[src/rtl/btn_conditioner.sv]
// btn_conditioner
// Multi-channel push-button conditioner. Each raw button is synchronised
// into clk, debounced against a shared millisecond time base and turned
// into a clean level plus single-cycle press, release and long-press events.
//
// Ports:
//   clk          system clock
//   reset_n      asynchronous, active-low reset
//   turbosim     1 = use TURBO_CLKS as tick period (short simulations)
//   btn_raw      raw bouncing buttons, 1 = pressed
//   btn_level    debounced level
//   btn_press    1-cycle pulse on a debounced 0->1 change
//   btn_release  1-cycle pulse on a debounced 1->0 change
//   btn_long     1-cycle pulse when a hold reaches LONG_MS ticks
//   btn_held     high from btn_long until the debounced release
//   tick         time-base strobe, exported for neighbouring timers
module btn_conditioner #(
  parameter int NBTN       = 2,
  parameter int CLK_PER_MS = 100000,
  parameter int TURBO_CLKS = 10,
  parameter int DEB_MS     = 20,
  parameter int LONG_MS    = 1000
) (
  input  logic            clk,
  input  logic            reset_n,
  input  logic            turbosim,
  input  logic [NBTN-1:0] btn_raw,
  output logic [NBTN-1:0] btn_level,
  output logic [NBTN-1:0] btn_press,
  output logic [NBTN-1:0] btn_release,
  output logic [NBTN-1:0] btn_long,
  output logic [NBTN-1:0] btn_held,
  output logic            tick
);

  localparam int PW = (CLK_PER_MS > 1) ? $clog2(CLK_PER_MS) : 1;
  localparam int DW = $clog2(DEB_MS + 1);
  localparam int HW = $clog2(LONG_MS + 1);

  logic [PW-1:0] pre;
  logic [31:0]   term_m1;

  // A >= compare rather than == so that switching to the short turbo
  // period mid-count wraps at once instead of running to the long limit.
  assign term_m1 = turbosim ? 32'(TURBO_CLKS - 1) : 32'(CLK_PER_MS - 1);
  assign tick    = (32'(pre) >= term_m1);

  always_ff @(posedge clk or negedge reset_n) begin
    if (!reset_n) begin
      pre <= '0;
    end else if (tick) begin
      pre <= '0;
    end else begin
      pre <= pre + PW'(1);
    end
  end

  for (genvar i = 0; i < NBTN; i++) begin : g_chan
    logic          sync1;
    logic          s;
    logic          stable;
    logic [DW-1:0] deb_cnt;
    logic [HW-1:0] hold_cnt;
    logic          press_q;
    logic          rel_q;
    logic          long_q;
    logic          held_q;
    logic          accept;
    logic          rel_now;
    logic          long_now;

    // The tick on which the disagreement count reaches DEB_MS accepts the
    // synchronised value as the new debounced level.
    assign accept   = tick && (s != stable) && (deb_cnt == DW'(DEB_MS - 1));
    assign rel_now  = accept && !s;
    // A long press cannot be reported on the very edge that releases.
    assign long_now = tick && stable && (hold_cnt == HW'(LONG_MS - 1)) && !rel_now;

    always_ff @(posedge clk or negedge reset_n) begin
      if (!reset_n) begin
        sync1 <= 1'b0;
        s     <= 1'b0;
      end else begin
        sync1 <= btn_raw[i];
        s     <= sync1;
      end
    end

    // Any cycle of agreement clears the count, so bounce shorter than
    // DEB_MS ticks never reaches acceptance.
    always_ff @(posedge clk or negedge reset_n) begin
      if (!reset_n) begin
        deb_cnt <= '0;
        stable  <= 1'b0;
      end else if (s == stable) begin
        deb_cnt <= '0;
      end else if (accept) begin
        deb_cnt <= '0;
        stable  <= s;
      end else if (tick) begin
        deb_cnt <= deb_cnt + DW'(1);
      end
    end

    // Hold counter saturates so the long event fires only once per press.
    always_ff @(posedge clk or negedge reset_n) begin
      if (!reset_n) begin
        hold_cnt <= '0;
      end else if (!stable) begin
        hold_cnt <= '0;
      end else if (tick && (hold_cnt != HW'(LONG_MS))) begin
        hold_cnt <= hold_cnt + HW'(1);
      end
    end

    // Events are registered alongside the level so each pulse coincides
    // with the first cycle the new level is visible.
    always_ff @(posedge clk or negedge reset_n) begin
      if (!reset_n) begin
        press_q <= 1'b0;
        rel_q   <= 1'b0;
        long_q  <= 1'b0;
        held_q  <= 1'b0;
      end else begin
        press_q <= accept && s;
        rel_q   <= rel_now;
        long_q  <= long_now;
        if (rel_now) begin
          held_q <= 1'b0;
        end else if (long_now) begin
          held_q <= 1'b1;
        end
      end
    end

    assign btn_level[i]   = stable;
    assign btn_press[i]   = press_q;
    assign btn_release[i] = rel_q;
    assign btn_long[i]    = long_q;
    assign btn_held[i]    = held_q;
  end

endmodule

[config.mk]
export PLATFORM = asap7
export DESIGN_NAME = btn_conditioner
export DESIGN_NICKNAME = d
export VERILOG_FILES = /design/src/rtl/btn_conditioner.sv
export SDC_FILE = /design/constraint.sdc
export NUM_CORES = 1
export LEC_CHECK = 0
export BUFFER_PORTS_ARGS = -buffer_cell BUFx2_ASAP7_75t_R
export CAP_MARGIN = 20
export CORE_MARGIN = 1.5
export CORE_UTILIZATION = 40
export CORNER = WC
export CTS_CLUSTER_SIZE = 28
export DETAILED_ROUTE_END_ITERATION = 6
export PLACE_DENSITY = 0.68
export SYNTH_ARGS = -nofsm -noshare
export SYNTH_HDL_FRONTEND = slang
export SYNTH_SLANG_ARGS = --single-unit
export TNS_END_PERCENT = 1
[constraint.sdc]
# times in ps, capacitances in fF
create_clock -name clk -period 620 [get_ports clk]
set_input_delay 186 -clock clk [delete_from_list [all_inputs] [get_ports clk]]
set_output_delay 186 -clock clk [all_outputs]
set_load 0.5 [all_outputs]
==> qor.tcl <==
set qor(final_nets) 383
set qor(via_per_inst) 6.54
set qor(gp_congestion) 0.515
set qor(timing_hold_violations_final) 0
set qor(clock_tree.buffer_depth) 2
set qor(first_global_vias) 2705
set qor(clock-skew-final_ps) 5.73
set qor(syn_to_final_growth_pct) 12.9
set qor(run_status) {completed}
set qor(min_delay_worst_type) {reg2reg}
set qor(yosysWarningCount) 1
set qor(fillers) 567
set qor(fin_tns_setup_ps) 0
set qor(static-leakage-power_nw) 509
set qor(layout-drive-gt1-share) 0.230
set qor(pin_count_of_the_biggest_net_entering_global_routing) 57
set qor(share_of_the_clock_period_used_by_the_worst_path) 0.969
set qor(setup_viol) 0
set qor(syn_avg_cell_area_um2) 0.148
set qor(layout.cells.non_filler) 461
set qor(dpl.cell_count) 435
set qor(setup.reg_to_reg.worst_slack_ps) 67
set qor(critical_path.endpoint_type) {primary output}
set qor(timing_max_transition_violations_final) 0
set qor(cts.root.buffer_cell) {BUFx4}
set qor(mappedNetlistArea_um2) 46.8
set qor(grt_first_pass_wirelength_um) 1230
set qor(n_antenna_cell) 0
set qor(start_util) 0.412
set qor(timing.critical_path.from_type) {register}
set qor(synthCells) 317
set qor(port_buffers) 15
set qor(initialDrtViolationCount) 59
set qor(finalWorstPathRequiredPeriod_ps) 601
set qor(io_pins) 16
set qor(power.density_nw_per_um2) 3880
set qor(fin_util) 0.464
set qor(critPathArrivalTime_ps) 415
set qor(floorplan.die.height_um) 13.8
set qor(std_cell_rows) 39
set qor(first_drt_pass_iteration_count) 2
set qor(floorplan.die.width_um) 13.8
set qor(antenna_left) 0
set qor(place_hpwl_um) 484
set qor(cts.sinks) 61
set qor(vias_after_detailed_routing) 3013
set qor(worst_ir_drop_on_vdd_mv) 2.09
set qor(final_critical_path_setup_slack_ps) 19.5
set qor(critPathMaxFanout) 5
set qor(critical_path_required_ps) 434
set qor(area_enclosed_by_the_die_boundary_um2) 191
set qor(worst_pin_slew_ps) 214
set qor(drc_violation_count_after_routing) 0
set qor(preCtsSetupSlack_ps) 15.6
set qor(grt_usage) 0.0480
set qor(cts-buffers-inserted) 9
set qor(post_synth_num_cell_types) 28
set qor(cap_viol_max_count) 0
set qor(total_routed_length_um) 736
set qor(setup.worst_path.class) {reg2out}
set qor(cts.reportedPaths.clkPinSlew_ps) 32
set qor(maxSlewHeadroom) 0.331
set qor(wl_per_cell_um) 1.60
set qor(core_area_um2) 114
set qor(part_of_the_yosys_area_used_for_sequential_elements) 0.494
set qor(synth-seq-cells) 61
set qor(grt_overflow_total) 0
set qor(cts-htree-levels) 3
set qor(clock.fmax_mhz) 1670
set qor(tritoncts) {done}
set qor(worstSkewPairLatency_ps) 89
set qor(hold_ws_ps) 64.2
-- cells in the final DEF, fill, tap and decap left out, types with 3 or more instances in the layout --
cell type	n
OR3x1	24
AND3x1	19
OAI21x1	26
NAND2x1	10
XOR2x2	4
DFFASRHQNx1	61
AO21x1	10
OA21x2	3
OR2x2	6
INVx1	31
BUFx4	9
OA211x2	13
AOI21x1	7
BUFx3	3
OR4x1	8
AND2x2	9
NOR2x1	15
OR5x1	6
XNOR2x2	4
AND4x1	6
TIEHIx1	61
BUFx2	25
AND5x1	6
BUFx8	3
-- registers in the layout, summed over array words and instances, names as in the netlist --
signal and flops:
g_chan.stable 2, g_chan.sync1 2, g_chan.long_q 2, g_chan.s 2, g_chan.held_q 2, pre 17, g_chan.deb_cnt 10, g_chan.hold_cnt 20
g_chan.rel_q 2, g_chan.press_q 2
-- power by group --
group          leakage, nW  switching, mW  total, mW  internal [mW]
logic                  359         0.0332     0.0579         0.0244
registers              117        0.00894     0.0738         0.0648
clock network         32.4         0.0328     0.0734         0.0406
-- stage by stage --
step	total power, mW	cell area, µm²
after floorplan	0.128	49.4
after global placement	0.130	50.2
after detailed placement	0.131	50.2
after CTS	0.205	52.2
after global routing	0.214	52.8
final	0.205	52.8
-- cells by family (layout without fill, tap and decap cells) --
kind of cell,Yosys count,count (layout),share of synthesized area
other,1,61,0.000935
flip-flops,61,61,0.494
AND/OR/NAND/NOR,110,110,0.218
AO/OA/AOI/OAI,66,66,0.165
XOR/XNOR,8,8,0.0274
buffers and inverters,71,77,0.0944
-- cells in the mapped netlist, drive strengths merged --
cell	n	area share
AO211	2	0.010
TIEHI	1	0.00093
NAND2	10	0.019
INV	32	0.030
AND4	6	0.013
OA211	13	0.032
AOI21	7	0.017
AND5	6	0.015
AOI211	2	0.0075
AND3	20	0.038
OR3	24	0.045
DFFASRHQN	61	0.49
OR4	8	0.017
OR5	6	0.015
NOR2	15	0.028
OAI21	26	0.065
AND2	9	0.017
XNOR2	4	0.014
OR2	6	0.011
AO221	1	0.0031
AO32	2	0.0050
BUF	39	0.064
OA21	3	0.0065
AO21	10	0.019
XOR2	4	0.014
-- cell type report --
class	instances	area [µm²]	share of cell area
tie cells	61	2.67	0.0505
flip-flops and latches	61	23.1	0.438
clock inverters	2	0.160	0.00304
repair buffers	29	2.25	0.0425
multi-input cells	184	19.2	0.364
well taps	78	2.27	0.0431
inverters	32	1.41	0.0268
clock buffers	14	1.72	0.0326
-- path summary, 6_finish.rpt --
check / from / endpoint / depth (start not counted)
min in group asynchronous: reset_n / g_chan[0].s / 1
max reg2reg: pre[4] / pre[14] / 7
max: pre[15] / tick / 6
min: g_chan[0].sync1 / g_chan[0].s / 1
min reg2reg: g_chan[0].sync1 / g_chan[0].s / 1
max in group asynchronous: reset_n / g_chan[0].held_q / 2
-- worst max-delay path, cell delays in order (launching register included) --
cell,delay [ps]
DFFASRHQNx1,108
AND5x1,71
NAND2x1,14
AO221x1,50
AOI21x1,27
INVx1,23
BUFx2,32
-- metal layers --
| metal | GRT usage | vias up | part of all wire | wire length [µm] |
|---|---|---|---|---|
| M7 | 0 | - | 0 | 0 |
| M6 | 0 | 0 | 0 | 0 |
| M5 | 0.0147 | 0 | 0.024 | 18 |
| M4 | 0.0186 | 23 | 0.063 | 46 |
| M3 | 0.0935 | 123 | 0.51 | 376 |
| M2 | 0.108 | 1727 | 0.40 | 293 |
| M1 | - | 1140 | - | - |
-- timing repair --
| item | in CTS | in global routing |
|---|---|---|
| setup buffers | 1 | 9 |
| gates resized for setup | 0 | 1 |
| hold buffers | 0 | 0 |
| hold endpoints to repair | 0 | 0 |
| pin swaps | 0 | 1 |
| setup endpoints to repair | 1 | 1 |
Note: power is estimated with default switching activity, not from simulation.
